$ cat config.mk
export PLATFORM = asap7
export DESIGN_NAME = run_length_decoder
export DESIGN_NICKNAME = d
export VERILOG_FILES = /design/src/rtl/run_length_decoder.sv
export SDC_FILE = /design/constraint.sdc
export NUM_CORES = 1
export LEC_CHECK = 0
export BUFFER_PORTS_ARGS = -buffer_cell BUFx2_ASAP7_75t_R
export CORE_UTILIZATION = 35
export CORNER = BC
export CTS_CLUSTER_DIAMETER = 10
export CTS_CLUSTER_SIZE = 28
export DETAILED_ROUTE_END_ITERATION = 8
export PLACE_DENSITY = 0.53
export SLEW_MARGIN = 20
export SYNTH_ARGS = -nofsm -noshare
export SYNTH_HDL_FRONTEND = slang
export SYNTH_SLANG_ARGS = --single-unit
$ cat constraint.sdc
# times in ps, capacitances in fF
create_clock -name clk -period 239 [get_ports clk]
set_clock_uncertainty 20 [all_clocks]
set_input_delay 35.85 -clock clk [delete_from_list [all_inputs] [get_ports clk]]
set_output_delay 35.85 -clock clk [all_outputs]
set_load 2 [all_outputs]
$ cat src/rtl/run_length_decoder.sv
`default_nettype none
// ============================================================================
// Module   : run_length_decoder
// Purpose  : Expands (code, run_length) pairs into a per-cycle stream of
//            codes. Each pair is accepted on a valid/ready handshake. Its code
//            is then emitted run_length times on a valid/ready output.
//            Consecutive runs follow each other with no bubble cycle.
// Ports    : clk, reset (async, active-high)
//            in_valid / in_ready / in_code / in_len  - compressed pair input
//            out_valid / out_ready / out_code / out_last - expanded stream
//            busy          - run in progress (same as out_valid)
//            clear         - sync clear of sym_count and zero_len_err
//            sym_count     - saturating count of symbols handed off
//            zero_len_err  - sticky flag: a zero-length pair was accepted
// Revision : 1.0 - initial release
// ============================================================================
module run_length_decoder #(
    parameter int CODE_W = 4,
    parameter int LEN_W  = 4,
    parameter int CNT_W  = 16
) (
    input  logic              clk,
    input  logic              reset,
    input  logic              in_valid,
    output logic              in_ready,
    input  logic [CODE_W-1:0] in_code,
    input  logic [LEN_W-1:0]  in_len,
    output logic              out_valid,
    input  logic              out_ready,
    output logic [CODE_W-1:0] out_code,
    output logic              out_last,
    output logic              busy,
    input  logic              clear,
    output logic [CNT_W-1:0]  sym_count,
    output logic              zero_len_err
);

    localparam logic [LEN_W-1:0] C_LEN_ONE  = LEN_W'(1);
    localparam logic [LEN_W-1:0] C_LEN_ZERO = '0;

    typedef enum logic [0:0] {
        ST_IDLE   = 1'b0,
        ST_EXPAND = 1'b1
    } state_t;

    state_t            state_q, state_d;
    logic [CODE_W-1:0] code_q,  code_d;
    logic              last_q,  last_d;
    logic [LEN_W-1:0]  rem_q,   rem_d;
    logic [CNT_W-1:0]  cnt_q,   cnt_d;
    logic              zerr_q,  zerr_d;

    logic              w_in_fire;
    logic              w_out_fire;
    logic              w_rem_is_one;
    logic              w_cnt_max;
    logic [LEN_W-1:0]  w_rem_dec;

    assign w_rem_is_one = (rem_q == C_LEN_ONE);
    assign w_rem_dec    = rem_q - C_LEN_ONE;
    assign w_cnt_max    = &cnt_q;

    // A new pair is taken when idle. It is also taken on the final symbol of
    // a run if that symbol is consumed this cycle, which gives bubble-free
    // chaining. This is the only combinational input-to-output path.
    assign in_ready   = (state_q == ST_IDLE) ||
                        ((state_q == ST_EXPAND) && w_rem_is_one && out_ready);
    assign w_in_fire  = in_valid && in_ready;
    assign w_out_fire = out_valid && out_ready;

    assign out_valid    = (state_q == ST_EXPAND);
    assign busy         = out_valid;
    assign out_code     = code_q;
    assign out_last     = last_q;
    assign sym_count    = cnt_q;
    assign zero_len_err = zerr_q;

    always_comb begin
        state_d = state_q;
        code_d  = code_q;
        last_d  = last_q;
        rem_d   = rem_q;
        cnt_d   = cnt_q;
        zerr_d  = zerr_q;

        // Advance the current run. When no new pair is loaded below, the
        // final symbol returns the decoder to IDLE.
        if (w_out_fire) begin
            if (!w_rem_is_one) begin
                rem_d  = w_rem_dec;
                last_d = (w_rem_dec == C_LEN_ONE);
            end else begin
                state_d = ST_IDLE;
                rem_d   = C_LEN_ZERO;
                last_d  = 1'b0;
            end
        end

        // In EXPAND, in_fire can only occur together with the final out_fire.
        // A non-empty pair therefore overrides the IDLE transition above.
        if (w_in_fire) begin
            if (in_len != C_LEN_ZERO) begin
                state_d = ST_EXPAND;
                code_d  = in_code;
                rem_d   = in_len;
                last_d  = (in_len == C_LEN_ONE);
            end else begin
                zerr_d  = 1'b1;
            end
        end

        if (clear) begin
            cnt_d  = '0;
            zerr_d = 1'b0;
        end else if (w_out_fire && !w_cnt_max) begin
            cnt_d  = cnt_q + CNT_W'(1);
        end
    end

    always_ff @(posedge clk or posedge reset) begin
        if (reset) begin
            state_q <= ST_IDLE;
            code_q  <= '0;
            last_q  <= 1'b0;
            rem_q   <= '0;
            cnt_q   <= '0;
            zerr_q  <= 1'b0;
        end else begin
            state_q <= state_d;
            code_q  <= code_d;
            last_q  <= last_d;
            rem_q   <= rem_d;
            cnt_q   <= cnt_d;
            zerr_q  <= zerr_d;
        end
    end

endmodule
`default_nettype wire

$ cat asap7_excerpts/config.mk
# Excerpt of asap7/config.mk
# A value set with ?= is a default, which the design's own settings replace.
export DONT_USE_CELLS          = *x1p*_ASAP7* *xp*_ASAP7*
export DONT_USE_CELLS          += SDF* ICG*
export IO_PLACER_H             ?= M4
export IO_PLACER_V             ?= M5
export PLACE_DENSITY ?= 0.60
export MIN_ROUTING_LAYER       ?= M2
export MIN_CLK_ROUTING_LAYER   ?= M4
export MAX_ROUTING_LAYER       ?= M7
$ cat asap7_excerpts/tech.lef
# Excerpt of asap7/lef/asap7_tech_1x_201209.lef
LAYER M1
  TYPE ROUTING ;
  DIRECTION VERTICAL ;
  PITCH 0.036 ;
  WIDTH 0.018 ;
END M1
LAYER M2
  TYPE ROUTING ;
  DIRECTION HORIZONTAL ;
  WIDTH 0.018 ;
  PITCH 0.045 0.036 ;
END M2
LAYER M3
  TYPE ROUTING ;
  DIRECTION VERTICAL ;
  PITCH 0.036 ;
  WIDTH 0.018 ;
END M3
LAYER M4
  TYPE ROUTING ;
  DIRECTION HORIZONTAL ;
  PITCH 0.048 ;
  WIDTH 0.024 ;
END M4
LAYER M5
  TYPE ROUTING ;
  DIRECTION VERTICAL ;
  PITCH 0.048 ;
  WIDTH 0.024 ;
END M5
LAYER M6
  TYPE ROUTING ;
  DIRECTION HORIZONTAL ;
  PITCH 0.064 ;
  WIDTH 0.032 ;
END M6
LAYER M7
  TYPE ROUTING ;
  DIRECTION VERTICAL ;
  PITCH 0.064 ;
  WIDTH 0.032 ;
  TYPE ROUTING ;
  DIRECTION VERTICAL ;
END M7
# Excerpt of asap7/lef/asap7sc7p5t_28_R_1x_220121a.lef
SITE asap7sc7p5t
  CLASS CORE ;
  SIZE 0.054 BY 0.270 ;
END asap7sc7p5t
$ cat asap7_excerpts/setRC.tcl
# Excerpt of asap7/setRC.tcl
# kohm/um and fF/um, for estimates until the routed wires are extracted.
set_layer_rc -layer M2 -resistance 4.62311E-02 -capacitance 1.84542E-01
set_layer_rc -layer M3 -resistance 3.63251E-02 -capacitance 1.53955E-01
set_layer_rc -layer M4 -resistance 2.03083E-02 -capacitance 1.89434E-01
set_layer_rc -layer M5 -resistance 1.93005E-02 -capacitance 1.71593E-01
set_layer_rc -layer M6 -resistance 1.18619E-02 -capacitance 1.76146E-01
set_layer_rc -layer M7 -resistance 1.25311E-02 -capacitance 1.47030E-01
set_wire_rc -signal -resistance 3.23151E-02 -capacitance 1.73323E-01
set_wire_rc -clock -resistance 5.13971E-02 -capacitance 1.44549E-01
$ cat asap7_excerpts/cells.lib
/* An excerpt, not the whole library; the values are those that the flow read. Cells: for some kinds
   of gate, the type with the most total area after synthesis (run 1). Some cells of the worst setup
   path after layout (run 1) are included. Some of that path's arcs have their delay table, with
   only the index points near the path's slews and loads. Units and nominal conditions, the same in
   each file, are given once. Everything else is left out. */
/* asap7/lib/NLDM/asap7sc7p5t_AO_RVT_FF_nldm_211120.lib.gz */
library (asap7sc7p5t_AO_RVT_FF_nldm_211120) {
  delay_model : table_lookup;
  capacitive_load_unit (1,ff);
  leakage_power_unit : "1pW";
  time_unit : "1ps";
  voltage_unit : "1V";
  nom_temperature : 0;
  nom_voltage : 0.77;
  operating_conditions (PVT_0P77V_0C) {
    process : 1;
    temperature : 0;
    voltage : 0.77;
  }
  lu_table_template (delay_template_7x7_x1) {
    variable_1 : input_net_transition;
    variable_2 : total_output_net_capacitance;
  }
  cell (AO21x1_ASAP7_75t_R) {
    area : 0.08748;
    leakage_power () {
      value : 82.0151;
    }
    pin (Y) {
      direction : output;
      function : "(A1 * A2) + (B)";
      max_capacitance : 46.08;
    }
    pin (A1) {
      direction : input;
      capacitance : 0.620008;
    }
    pin (A2) {
      direction : input;
      capacitance : 0.634173;
    }
    pin (B) {
      direction : input;
      capacitance : 0.634463;
    }
  }
  cell (AOI21x1_ASAP7_75t_R) {
    area : 0.11664;
    pin (Y) {
      direction : output;
      function : "(!A1 * !B) + (!A2 * !B)";
      max_capacitance : 23.04;
      timing () {
        related_pin : "A2";
        timing_sense : negative_unate;
        timing_type : combinational;
        cell_fall (delay_template_7x7_x1) {
          index_1 ("10, 20");
          index_2 ("1.44, 2.88, 5.76");
          values ( \
            "8.51255, 11.4528, 17.2284", \
            "10.0469, 13.3079, 19.2672" \
          );
        }
      }
    }
    pin (A1) {
      direction : input;
      capacitance : 1.23979;
    }
    pin (A2) {
      direction : input;
      capacitance : 1.08977;
    }
    pin (B) {
      direction : input;
      capacitance : 1.24162;
    }
  }
}
/* asap7/lib/NLDM/asap7sc7p5t_INVBUF_RVT_FF_nldm_220122.lib.gz */
library (asap7sc7p5t_INVBUF_RVT_FF_nldm_211120) {
  lu_table_template (delay_template_7x7_x1) {
    variable_1 : input_net_transition;
    variable_2 : total_output_net_capacitance;
  }
  cell (BUFx2_ASAP7_75t_R) {
    area : 0.0729;
    pin (Y) {
      direction : output;
      function : "A";
      max_capacitance : 92.16;
      timing () {
        related_pin : "A";
        timing_sense : positive_unate;
        timing_type : combinational;
        cell_rise (delay_template_7x7_x1) {
          index_1 ("10, 20, 40");
          index_2 ("1.44, 2.88");
          values ( \
            "14.375, 16.6819", \
            "17.1077, 19.4002", \
            "20.8177, 23.184" \
          );
        }
      }
    }
    pin (A) {
      direction : input;
      capacitance : 0.577042;
    }
  }
  cell (INVx1_ASAP7_75t_R) {
    area : 0.04374;
    leakage_power () {
      value : 32.6162;
    }
    pin (Y) {
      direction : output;
      function : "!A";
      max_capacitance : 46.08;
    }
    pin (A) {
      direction : input;
      capacitance : 0.683716;
    }
  }
  cell (INVx2_ASAP7_75t_R) {
    area : 0.05832;
    pin (Y) {
      direction : output;
      function : "!A";
      max_capacitance : 92.16;
      timing () {
        related_pin : "A";
        timing_sense : negative_unate;
        timing_type : combinational;
        cell_rise (delay_template_7x7_x1) {
          index_1 ("20, 40, 80");
          index_2 ("5.76, 11.52");
          values ( \
            "15.8389, 23.4689", \
            "21.1601, 30.3434", \
            "28.4331, 40.8575" \
          );
        }
      }
    }
    pin (A) {
      direction : input;
      capacitance : 1.32045;
    }
  }
}
/* asap7/lib/NLDM/asap7sc7p5t_SIMPLE_RVT_FF_nldm_211120.lib.gz */
library (asap7sc7p5t_SIMPLE_RVT_FF_nldm_250407) {
  lu_table_template (delay_template_7x7) {
    variable_1 : input_net_transition;
    variable_2 : total_output_net_capacitance;
  }
  cell (AND4x1_ASAP7_75t_R) {
    area : 0.10206;
    cell_leakage_power : 60.849;
    leakage_power () {
      value : 60.849;
    }
    pin (Y) {
      direction : output;
      function : "(A * B * C * D)";
      max_capacitance : 46.08;
      timing () {
        related_pin : "A";
        timing_sense : positive_unate;
        timing_type : combinational;
        cell_rise (delay_template_7x7) {
          index_1 ("20, 40");
          index_2 ("0.72, 1.44, 2.88");
          values ( \
            "22.7831, 25.654, 30.4707", \
            "26.5672, 29.4923, 34.4487" \
          );
        }
      }
    }
    pin (A) {
      direction : input;
      capacitance : 0.65759;
    }
    pin (B) {
      direction : input;
      capacitance : 0.613859;
    }
    pin (C) {
      direction : input;
      capacitance : 0.612111;
    }
    pin (D) {
      direction : input;
      capacitance : 0.630056;
    }
  }
}
/* asap7/lib/NLDM/asap7sc7p5t_SEQ_RVT_FF_nldm_220123.lib */
library (asap7sc7p5t_SEQ_RVT_FF_nldm_220123) {
  lu_table_template (delay_template_7x7) {
    variable_1 : input_net_transition;
    variable_2 : total_output_net_capacitance;
  }
  cell (DFFASRHQNx1_ASAP7_75t_R) {
    area : 0.37908;
    leakage_power () {
      value : 190.671;
    }
    pin (QN) {
      direction : output;
      function : "IQN";
      max_capacitance : 46.08;
      timing () {
        related_pin : "CLK";
        timing_sense : non_unate;
        timing_type : rising_edge;
        cell_rise (delay_template_7x7) {
          index_1 ("20, 40, 80");
          index_2 ("2.88, 5.76");
          values ( \
            "50.5411, 60.2201", \
            "54.4694, 64.1477", \
            "59.6159, 69.2883" \
          );
        }
      }
    }
    pin (CLK) {
      direction : input;
      capacitance : 0.503152;
    }
    pin (D) {
      direction : input;
      capacitance : 0.623429;
    }
    pin (RESETN) {
      direction : input;
      capacitance : 0.802909;
    }
    pin (SETN) {
      direction : input;
      capacitance : 1.16446;
    }
    ff (IQN,IQNN) {
      clear : "!SETN";
      clocked_on : "CLK";
      next_state : "!D";
      preset : "!RESETN";
    }
  }
}
# Cells and area after synthesis (run 1), for the excerpt's cell types
synth_cell_usage:
  columns: ["lib_cell", "count", "area_um2"]
  rows:
  - ["DFFASRHQNx1", 27, 10.235]
  - ["INVx1", 33, 1.443]
  - ["AND4x1", 10, 1.021]
  - ["AO21x1", 11, 0.962]
  - ["AOI21x1", 5, 0.583]
  - ["BUFx2", 3, 0.219]
  - ["INVx2", 2, 0.117]
  - ["other types (23)", 88, 9.769]
  - ["all cells", 179, 24.349]

# Cell delays on the worst setup path of the routed design (run 1)
# Loads are pin plus wire capacitance. Wire resistance can move a delay away from a plain table lookup.
layout_path_start:
  kind: "register to output"
  launch_clk_at_ps: 37.7
layout_arcs:
  columns: ["lib_cell", "pins", "edge_in_out", "wire_delay_in_ps", "input_transition_ps", "load_cap_fF", "arc_delay_ps", "out_arrival_ps"]
  rows:
  - ["DFFASRHQNx1", "CLK->QN", "rise->rise", 0.0, 34.2, 3.83, 56.3, 94.0]
  - ["AND4x1", "A->Y", "rise->rise", 0.4, 33.8, 1.23, 27.4, 121.8]
  - ["AOI21x1", "A2->Y", "rise->fall", 0.1, 13.8, 3.75, 13.7, 135.6]
  - ["INVx2", "A->Y", "fall->rise", 0.6, 24.7, 6.90, 18.5, 154.7]
  - ["BUFx2", "A->Y", "rise->rise", 0.6, 26.0, 2.26, 19.5, 174.7]
layout_path_end:
  t_arrival_ps: 174.9
  required_time_ps: 183.1
  slack_ps: 8.3

==> run summary, run 1 <==
Summed over all instances, the cell type with the most area after synthesis is DFFASRHQNx1_ASAP7_75t_R. Total routing usage reported by global routing: 0.0606. Among all flip-flop cells after synthesis, the most frequent one is DFFASRHQNx1_ASAP7_75t_R. The launching point of the worst reg2reg path is sym_count[8].

For the worst flop-to-flop path, the logic depth is 4. The async set or reset register ratio after synthesis works out to 1.00. Sequential element share of the synthesized area: 0.420. The number of fill cells in the layout is 392. By startpoint and endpoint, the worst setup path is classified as flop to output pin. The logs give 30 for the floorplan row count and 408 um for the half-perimeter wire length of the detailed placement result.

The Yosys warning count was 1. The run gives 3 as the total clock buffers created by CTS. For the worst-skew pair, the clock arrives at the later sink with an insertion delay of 39 ps. Synthesis handed over a netlist of 179 instances. The run gives 852 um as the first-pass GRT wire length. Static timing analysis puts the maximum clock frequency at 4330 MHz. Worst slew margin relative to its limit: 0.733.

Ranked by instance count, the synthesized netlist is headed by INVx1_ASAP7_75t_R (33), DFFASRHQNx1_ASAP7_75t_R (27), AND3x1_ASAP7_75t_R (11), AO21x1_ASAP7_75t_R (11), NOR2x1_ASAP7_75t_R (11). The logs give 0.364 for the initial cell density of the core and 0 for the number of routed nets with antenna violations. The via-per-instance ratio came out at 6.05. The ratio of total power to cell area is 15,100 nW/um2. The tools report the worst endpoint required time as 183 ps. The root buffer cell chosen for the clock tree is BUFx2_ASAP7_75t_R. The die covers 107 um2. STA classifies the critical path startpoint as a flop. Library cell with the highest instance count after synthesis: INVx1_ASAP7_75t_R.

The final layout contains 273 nets. Entering global routing, the biggest net connects 16 pins. The share of post-route cells with drive strength above 1 is 0.344, and the worst slack after detailed placement is 24.2 ps. The logs give 0 for the final count of pins violating max slew and 2 for the maximum count of clock buffers along a single path. The congestion estimate from routability-driven global placement came to 0.540. The share of the synthesized area in the top cell type works out to 0.420. The tools report the number of endpoints with negative hold slack in the final report as 0.

Setup repair after global routing left no endpoint under its margin. Most congested layer reported by global routing: M2. Clock tree synthesis found a total of 27 sinks. Across all setup checks in the final design, the least slack found is 8.27 ps.

The repair_antennas step left the layout with diodes totalling 0. The logs give 0 for the number of endpoints failing setup at the final stage and 1 for the H-tree depth. The area of the core was 66.9 um2; the M3 usage was 0.122. The number of global-route vias before repair is 1,755, and the period utilization is 0.965. The run finished with clean final reports. The run gives 3 as the number of detailed-route iterations in the first pass. The global-route track usage on M2 was 0.134.

The critical-path maximum fanout is 10. The run gives 2.97 mV as the highest ir drop seen on vdd. The average wire length per cell after detail routing was 1.65 um; the count of port buffers added during placement was 37.

In this run, the number of DRC markers left after iteration 0 of detailed routing was 30. The die width came out at 10.3 um. For the number of buffers inserted by post-CTS setup repair, the log shows 0. After routing, the total negative slack on setup checks comes to 0 ps.

TritonCTS built the clock tree. Synthesis inferred 27 register bits. The I/O pin count is 38, and the combined area of all synthesized cells is 24.3 um2. After detailed routing, the number of remaining DRC violations is 0. STA puts the critical path data arrival time at 175 ps.

In the post-synthesis netlist, the biggest area contributors are DFFASRHQNx1_ASAP7_75t_R (42%), INVx1_ASAP7_75t_R (5.9%), AND4x1_ASAP7_75t_R (4.2%). At the pin with the least slew margin, the transition time is 85.4 ps. The overall via count from detail_route is 1,930.

Type of the most critical hold path: input port to asynchronous set/reset pin. Global routing usage on M4: 0.0187. The total wirelength of the detailed-routed design was 525 um.

The final critical delay including setup and external delays is 231 ps. For this run the aggregate overflow at the end of global routing stands at 0. STA classifies the critical path endpoint as an output pin.

The tool flagged a number of max-cap violations equal to 0. After clock tree synthesis, the clock-pin slew on the worst setup and hold paths is 36 ps. The beginning of the critical path was rem_q[1]. The internal reg-to-reg setup slack came out at 17 ps. The floorplan step set the die height to 10.3 um. The total area of sequential cells is 10.2 um2, and the mean area per synthesized cell is 0.136 um2.

The run gives 0.0159 uW as the standby leakage power. The count of different cell masters after synthesis is 30. The endpoint identified for the worst register-to-register timing path is sym_count[9]. In the final layout, the multi-input gates occupy 11.6 um2. The layout overhead on the synthesized area is 28.3%.
area by class of cell:
class                           count  share of cell area
Multi-Input combinational cell    107               0.372
Sequential cell                    27               0.328
Timing Repair Buffer               59               0.142
Tap cell                           60              0.0560
Inverter                           35              0.0499
Tie cell                           27              0.0378
Clock buffer                        4              0.0145
logic make-up after synthesis:
family / after synthesis / synth area share
compound gates: 33 / 0.157
xor+xnor: 4 / 0.0263
buf+inv: 44 / 0.101
flops: 27 / 0.420
other cells: 1 / 0.00180
simple gates: 70 / 0.293
stage by stage:
stage | util | cells | area (um2) | hold WS, ps | total power, uW
after floorplan | - | 205 | 25.5 | 18.1 | 322
after global placement | 0.447 | 303 | 29.9 | 19.5 | 359
after detailed placement | 0.447 | 303 | 29.9 | 19.9 | 358
after CTS | 0.466 | 318 | 31.2 | 0.255 | 477
after global routing | 0.467 | 319 | 31.2 | 0.136 | 492
final | 0.467 | 319 | 31.2 | 0.838 | 473
critical path, cell delays in order (launching register included):
cell and delay, ps:
DFFASRHQNx1_ASAP7_75t_R 56, AND4x1_ASAP7_75t_R 27, AOI21x1_ASAP7_75t_R 14, INVx2_ASAP7_75t_R 18, BUFx2_ASAP7_75t_R 19
per-layer routing:
metal	vias to the layer above	routed length, um
M1	758	-
M2	1047	213
M3	103	261
M4	22	33
M5	0	17
M6	0	0
M7	-	0
timing repair:
item | in CTS | in global routing
setup endpoints to repair | 0 | 0
endpoints found under the hold margin | 23 | 1
resized for setup | 0 | 0
hold buffers | 11 | 1
worst max path at each step:
stage | endpoint | slack, ps | depth (start not counted)
5_1_grt | in_ready | 0.06 | 4
4_1_cts | in_ready | 7 | 4
3_3_place_gp | sym_count[9] | 27 | 4
2_1_floorplan | sym_count[0] | 31 | 5
3_5_place_dp | sym_count[7] | 24 | 4
6_report | in_ready | 8 | 4
cell usage in the layout, fill, tap and decap left out:
master                   Yosys  layout
AND4x2_ASAP7_75t_R           1       1
AO32x1_ASAP7_75t_R           3       3
INVx1_ASAP7_75t_R           33      33
OAI21x1_ASAP7_75t_R          2       2
TIEHIx1_ASAP7_75t_R          1      27
NAND3x1_ASAP7_75t_R          3       3
OR5x1_ASAP7_75t_R            4       4
AND3x1_ASAP7_75t_R          11      11
OR3x1_ASAP7_75t_R            6       6
OA21x2_ASAP7_75t_R           3       3
AOI21x1_ASAP7_75t_R          5       5
AO21x1_ASAP7_75t_R          11      11
NOR2x1_ASAP7_75t_R          11      11
AND5x1_ASAP7_75t_R           4       4
XNOR2x2_ASAP7_75t_R          4       4
OA211x2_ASAP7_75t_R          6       6
OR4x1_ASAP7_75t_R            5       5
BUFx3_ASAP7_75t_R            3      10
INVx2_ASAP7_75t_R            2       2
AND2x2_ASAP7_75t_R           3       3
OR3x2_ASAP7_75t_R            1       1
NOR3x1_ASAP7_75t_R           3       3
DFFASRHQNx1_ASAP7_75t_R     27      27
NAND2x1_ASAP7_75t_R          5       5
OR4x2_ASAP7_75t_R            3       3
BUFx2_ASAP7_75t_R            3      52
AND4x1_ASAP7_75t_R          10      10
AO31x2_ASAP7_75t_R           3       3
BUFx12_ASAP7_75t_R           0       1
registers in the layout (all words and copies together), names as in the netlist:
register and count:
sym_count 16, out_code 4, rem_q 4, busy 1, out_last 1, zero_len_err 1
where the power goes:
part	switching, uW	internal, uW
combinational	76.2	99.6
clock	54.3	45.9
sequential	31.4	165
total	162	311
No activity file was read; power rests on OpenSTA's default activity.
==> run 2, diff against run 1 <==
--- a/config.mk
+++ b/config.mk
@@ -6,6 +6,7 @@
 export NUM_CORES = 1
 export LEC_CHECK = 0
 export BUFFER_PORTS_ARGS = -buffer_cell BUFx2_ASAP7_75t_R
+export CORE_ASPECT_RATIO = 1.2
 export CORE_UTILIZATION = 35
 export CORNER = BC
 export CTS_CLUSTER_DIAMETER = 10
==> constraint.sdc (replaced) <==
# times in ps, capacitances in fF
create_clock -name clk -period 239 [get_ports clk]
set_clock_uncertainty 20 [all_clocks]
set_input_delay 23.9 -clock clk [delete_from_list [all_inputs] [get_ports clk]]
set_output_delay 23.9 -clock clk [all_outputs]
set_load 2 [all_outputs]
==> run 2 against run 1 <==
Compared with the run above:
- via count grew 1.7%
- clock-buffer cell count did not move
- total power shrank 4.4%
- sequential share of layout area fell by 0.83 points
- register-to-register slack about the same
- first-iteration DRC count rose by 67%
- largest cell class unchanged
==> run summary, run 2 (synthesis results as in run 1) <==
The run finished with clean final reports. The period utilization is 0.929 (-0.0361). The worst hold path passes through 5 cells. The number of nets in the layout was 284 (+4.0%). Clock edge transition at the registers on the reported setup and hold paths: 33 ps (-3 ps).

The hold path endpoint is out_code[2]. The tools report the number of antenna cells inserted as 0 (unchanged). The number of buffers and inverters on the critical path is 0 (-2). The startpoint identified for the worst register-to-register timing path is sym_count[8].

The initial cell density of the core was 0.361 (-0.00237). The ratio of total power to cell area was 14,100 nW/um2 (-6.9%); the pin slew with the least headroom to its limit was 73.3 ps (-12.2 ps). The overall via count from detail_route is 1,962 (+1.7%). The via-per-instance ratio is 5.84 (-3.5%). The critical path class is flop to flop.

The run gives 0.552 (+2.3%) as the final weighted congestion in routability-driven placement. The most frequent standard cell in the layout excluding fill and tap cells was BUFx2_ASAP7_75t_R. Number of endpoints with negative hold slack in the final report: 0 (unchanged). The slowest stage of the critical path is the DFFASRHQNx1_ASAP7_75t_R cell. The detailed router's first-iteration violation count was 50 (+67%). The floorplan die area was 107 um2 (+0.13%); the number of routed nets with antenna violations was 0 (unchanged).

The logs give 0 (unchanged) for the number of design rule violations left after detail routing and 3 (unchanged) for the total clock buffers created by CTS. Tracing the worst setup path back leads to its startpoint at sym_count[8]. The tools report the internal reg-to-reg setup slack as 17 ps (about the same). The library cells used most frequently in the layout, excluding fill and tap cells, are BUFx2_ASAP7_75t_R (64), INVx1_ASAP7_75t_R (33), DFFASRHQNx1_ASAP7_75t_R (27), TIEHIx1_ASAP7_75t_R (27). The number of global-route vias before repair came out at 1,880 (+7.1%).

The highest ir drop seen on vdd was 2.74 mV (-8.0%); the number of flip-flops in the largest register was 16 (unchanged). For the number of sinks driven by the clock tree, the log shows 27 (unchanged). The highest cell delay on the worst timing path is 56 ps (about the same). Worst slack on hold paths: 2.13 ps (+1.29 ps). The H-tree depth was 1 (unchanged); the total wirelength of the detailed-routed design was 532 um (+1.3%).

In this run the critical register-to-register path is captured at sym_count[9]. For the worst endpoint required time, the log shows 244 ps (+61 ps). The final critical delay including setup and external delays was 222 ps (-8.64 ps). The maximum count of clock buffers along a single path came out at 2 (unchanged). In this run the worst hold path is classified as input port to flop. The tools report the total grt overflow as 0 (unchanged). The total routing usage reported by global routing was 0.0628 (+0.00219). Half-perimeter wire length of the detailed placement result: 401 um (-1.5%). For the area of the core, the log shows 67.4 um2 (+0.65%). On the critical path the largest part of the delay comes from simple AND/OR/NAND/NOR gates. The count of port buffers added during placement is 37 (unchanged). The die width works out to 9.61 um (-7.0%). The standby leakage power is 0.0162 uW (+1.8%). The number of endpoints failing setup at the final stage came out at 0 (unchanged). The data arrival time of the critical path came out at 227 ps (+53 ps).

The run gives 452 uW (-4.4%) as the overall power. The accumulated negative setup slack came out at 0 ps (unchanged). The critical path endpoint category is a flop.

Number of fill cells in the layout: 379 (-3.3%). The final count of pins violating max slew was 0 (unchanged). The die span in y is 11.1 um (+7.7%). The length in cells of the worst reg-to-reg path was 4 (unchanged). The average wire length per cell after detail routing is 1.58 um (-3.8%).

The tools report the number of buffers inserted by post-CTS setup repair as 0 (unchanged). Category of the worst setup path launch point: a flop. The tools report the first-pass GRT wire length as 865 um (+1.5%). Setup repair after global routing left no endpoint under its margin. I/O pin count: 38 (unchanged).

TritonCTS built the clock tree. The critical path goes through OR4x2 > OR3x1 > NAND2x1 > OA211x2. The share of post-route cells with drive strength above 1 is 0.370 (+0.0267), and the layout overhead on the synthesized area is 31.7%. The run gives 0.771 (+0.0380) as the worst slew margin relative to its limit. For the clock latency on the worst-skew pair, the log shows 38 ps (about the same). The tree is rooted in a BUFx2_ASAP7_75t_R. The floorplan row count was 33 (+10%); the number of detailed-route iterations in the first pass was 3 (unchanged). For the largest net degree at the start of global routing, the log shows 23 (+7).

The run gives 4500 MHz (+3.9%) as the highest attainable clock frequency. The number of max-capacitance violations reported is 0 (unchanged). The critical-path maximum fanout came out at 9 (-1). The beginning of the worst hold path was in_code[2].
run 2: changes by cell type in the layout (fill, tap and decap cells not counted):
cell / delta
BUFx2_ASAP7_75t_R: +12
BUFx12_ASAP7_75t_R: -1
run 2: final cells by class:
| class | instances | area (um2) | area share |
|---|---|---|---|
| Inverter | 35 | 1.56 | 0.0487 |
| Clock buffer | 4 | 0.292 | 0.00910 |
| Multi-Input combinational cell | 107 | 11.6 | 0.362 |
| Sequential cell | 27 | 10.2 | 0.319 |
| Timing Repair Buffer | 70 | 5.25 | 0.164 |
| Tie cell | 27 | 1.18 | 0.0368 |
| Tap cell | 66 | 1.92 | 0.0600 |
run 2: worst max path at each step:
| stage | to | slack, ps | cells past startpoint |
|---|---|---|---|
| after floorplan | sym_count[0] | 31 | 5 |
| after global placement | sym_count[7] | 26 | 4 |
| after detailed placement | sym_count[9] | 24 | 4 |
| after CTS | sym_count[9] | 18 | 4 |
| after global routing | sym_count[9] | 12 | 4 |
| final | sym_count[9] | 17 | 4 |
run 2: tightest hold or removal path, stage by stage:
cell	delay (ps)
BUFx2_ASAP7_75t_R	10
BUFx2_ASAP7_75t_R	12
INVx1_ASAP7_75t_R	4
AND4x1_ASAP7_75t_R	19
AOI21x1_ASAP7_75t_R	6
run 2: through the flow:
stage / instances / setup slack (ps) / area [um2] / utilization
finish: 336 / 16.9 / 32.1 / 0.476
detailed placement: 309 / 24.0 / 30.1 / 0.447
global route: 336 / 12.3 / 32.1 / 0.476
CTS: 336 / 18.5 / 32.1 / 0.476
floorplan: 205 / 30.7 / 25.5 / -
global placement: 309 / 26.5 / 30.1 / 0.447
run 2: routing by layer:
layer  share of wire  GRT usage  wire [um]
M7                 0          0          0
M6                 0          0          0
M5             0.036     0.0179         19
M4             0.068     0.0189         36
M3              0.53      0.137        283
M2              0.36      0.130        192
run 2: power by group:
part / switching, uW / internal, uW
Sequential: 32.2 / 165
Combinational: 78.2 / 103
Clock: 51.0 / 22.6
run 2: timing repair:
item	CTS	global route
gates resized for setup	0	0
hold buffers	23	0
endpoints found under the hold margin	20	0
==> run 3, diff against run 2 <==
--- a/config.mk
+++ b/config.mk
@@ -6,7 +6,6 @@
 export NUM_CORES = 1
 export LEC_CHECK = 0
 export BUFFER_PORTS_ARGS = -buffer_cell BUFx2_ASAP7_75t_R
-export CORE_ASPECT_RATIO = 1.2
 export CORE_UTILIZATION = 35
 export CORNER = BC
 export CTS_CLUSTER_DIAMETER = 10
==> run 3 against run 2 <==
Compared with the run above:
- register-to-register slack gained 3 ps
- sequential share of layout area up 0.25 points
- clock power up 1%
- highest routed layer unchanged
- largest cell class unchanged
- maximum frequency is 1.2% higher
- core utilization down 0.059 points
- combinational power about the same
- sequential power about the same
- non-clock buffer count down 1
- worst hold slack better by 0.28 ps
- clock-buffer cell count unchanged
- first-iteration DRC count rose by 24%
- wire length is 1.9% lower
==> run summary, run 3 (synthesis results as in run 1) <==
The run gives 31.8 um2 (-0.77%) as the post-route cell area. The logs give 33 um (-8.3%) for the M4 wire length and 522 um (-1.9%) for the total wirelength of the detailed-routed design. The tools report the final cell count without fillers as 329 (-2.1%).

The critical-path maximum fanout works out to 10 (+1). Cell count after placement: 303 (-1.9%). The logs give 0 (unchanged) for the number of design rule violations left after detail routing and 1,959 (-0.15%) for the overall via count from detail_route. The tools report the number of antenna cells inserted as 0 (unchanged). The library cells used most frequently in the layout, excluding fill and tap cells, are BUFx2_ASAP7_75t_R (63), INVx1_ASAP7_75t_R (33), DFFASRHQNx1_ASAP7_75t_R (27), TIEHIx1_ASAP7_75t_R (27).

The number of flip-flops in the largest register was 16 (unchanged); the switching component of the power was 161 uW (-0.38%). The flow ran to the end, and the final reports show no timing, DRC or antenna violations. The tools report the total grt overflow as 0 (unchanged). The tools report the area of the core as 66.9 um2 (-0.65%). The critical path in this run is classified as flop to output pin. The ratio of total power to cell area came out at 14,200 nW/um2 (+0.58%). The critical path endpoint category is an output pin.

The count of port buffers added during placement was 37 (unchanged); the detailed router's first-iteration violation count was 62 (+24%). For the final count of pins violating max slew, the log shows 0 (unchanged). For the half-perimeter wire length of the detailed placement result, the log shows 393 um (-2.0%). Routed length on M3: 266 um (-6.0%).

The tightest min-delay check is of the input port to flop type. The clock edge transition at the registers on the reported setup and hold paths is 34 ps (+2 ps). The total clock buffers created by CTS is 3 (unchanged).

For the number of max-capacitance violations reported, the log shows 0 (unchanged). The category of the worst setup path launch point is a flop. Pin slew with the least headroom to its limit: 72.8 ps (-0.436 ps). Setup repair after global routing left no endpoint under its margin.

The die span in y was 10.3 um (-7.1%). The master cell of the clock root buffer was BUFx2_ASAP7_75t_R. The number of fill cells in the layout is 391 (+3.2%). The logs give 0.772 (+0.00136) for the worst slew margin relative to its limit and 290 uW (about the same) for the internal power summed over all cells. TritonCTS built the clock tree.

The logs give 107 um2 (-0.13%) for the floorplan die area and 19.6 ps (+2.65 ps) for the least setup slack across all paths after layout. The period utilization was 0.918 (-0.0111); the total placed instance area was 29.9 um2 (-0.58%). The tools report the maximum count of clock buffers along a single path as 2 (unchanged). The share of post-route cells with drive strength above 1 came out at 0.368 (-0.00234). The total routing usage reported by global routing is 0.0593 (-0.00347), and the data arrival time of the critical path is 176 ps (-52 ps). The number of detailed-route iterations in the first pass was 4 (+1); the area occupied by multi-input gates was 11.6 um2 (unchanged). The run gives 3.46 mV (+26%) as the highest ir drop seen on vdd.

The run gives 0.544 (-1.4%) as the final weighted congestion in routability-driven placement. For the number of endpoints failing setup at the final stage, the log shows 0 (unchanged). The number of endpoints with negative hold slack in the final report is 0 (unchanged).

The highest attainable clock frequency was 4560 MHz (+1.2%); the floorplan row count was 30 (-9.1%). The initial cell density of the core came out at 0.364 (+0.00237). The power share of the sequential group was 0.436 (about the same). The die width works out to 10.3 um (+7.6%). The tools report the worst slack after detailed placement as 23.9 ps (-0.154 ps). The post-cts resize count was 0 (unchanged).

The tools report the wire length on M2 as 203 um (+5.7%). The most frequent standard cell in the layout excluding fill and tap cells is BUFx2_ASAP7_75t_R. For the number of global-route vias before repair, the log shows 1,823 (-3.0%). The highest layer touched by signal routing is M5. Via-per-instance ratio: 5.95 (+2.0%).

The tools report the largest net degree at the start of global routing as 28 (+22%). The average wire length per cell after detail routing was 1.59 um (+0.21%); the final critical delay including setup and external delays was 219 ps (-2.65 ps). The run gives 0.166 (+0.003) as the clock network fraction of design power.

The clock latency on the worst-skew pair is 38 ps (about the same), and the H-tree depth is 1 (unchanged). For the number of routed nets with antenna violations, the log shows 0 (unchanged). The number of nets in the layout was 283 (-0.35%). For the standby leakage power, the log shows 0.0162 uW (-0.27%).

The fraction of power consumed by combinational cells was 0.398 (-0.002); the fraction of power spent switching nets was 0.356 (-0.000646). The area growth from synthesis to layout is 30.7%. The total area of sequential cells was 10.2 um2 (unchanged); the accumulated negative setup slack was 0 ps (unchanged). The worst endpoint required time is 195 ps (-49 ps). For the number of sinks driven by the clock tree, the log shows 27 (unchanged).

The first-pass GRT wire length was 837 um (-3.2%); the I/O pin count was 38 (unchanged).
[run 3: through the flow]
step | utilization | hold WS [ps] | total power, uW
after floorplan | - | 9.26 | 322
after global placement | 0.447 | 19.4 | 359
after detailed placement | 0.447 | 19.4 | 359
after CTS | 0.475 | 2.00 | 453
after global routing | 0.475 | 1.52 | 467
final | 0.475 | 2.41 | 451
[run 3: metal layers]
layer  GRT usage  vias up
M1             -      778
M2         0.127     1064
M3         0.124       93
M4        0.0183       24
M5        0.0191        0
M6             0        0
M7             0        -
[run 3: worst paths after layout]
path / start / end / slack (ps) / cells past startpoint
max reg2reg: sym_count[8] / sym_count[9] / 20 / 4
min in group asynchronous: reset / sym_count[1] / 8 / 5
min reg2reg: out_code[2] / out_code[2] / 20 / 1
max in group asynchronous: reset / sym_count[11] / 174 / 5
min: in_code[3] / out_code[3] / 2 / 5
max: rem_q[1] / in_ready / 20 / 4
[run 3: power groups by stage]
stage	combinational (uW)	sequential, uW	clock (uW)
after global routing	188	199	79.6
after global placement	158	201	0
after detailed placement	158	201	0
after CTS	181	197	75.1
after floorplan	124	198	0
final	180	197	74.7
[run 3: critical path, stage by stage (launching register included)]
cell and delay (ps):
DFFASRHQNx1_ASAP7_75t_R 56, AND4x1_ASAP7_75t_R 27, AOI21x1_ASAP7_75t_R 13, INVx2_ASAP7_75t_R 19, BUFx2_ASAP7_75t_R 20
[run 3: cell type report]
class | count | share of cell area
Timing Repair Buffer | 69 | 0.163
Multi-Input combinational cell | 107 | 0.365
Clock buffer | 4 | 0.00917
Tap cell | 60 | 0.0550
Tie cell | 27 | 0.0371
Inverter | 35 | 0.0490
Sequential cell | 27 | 0.322
[run 3: timing repair]
action,4_1_cts,5_1_grt
hold buffers,22,0
endpoints found under the hold margin,42,0
setup buffers,0,0
endpoints found under the setup margin,0,0
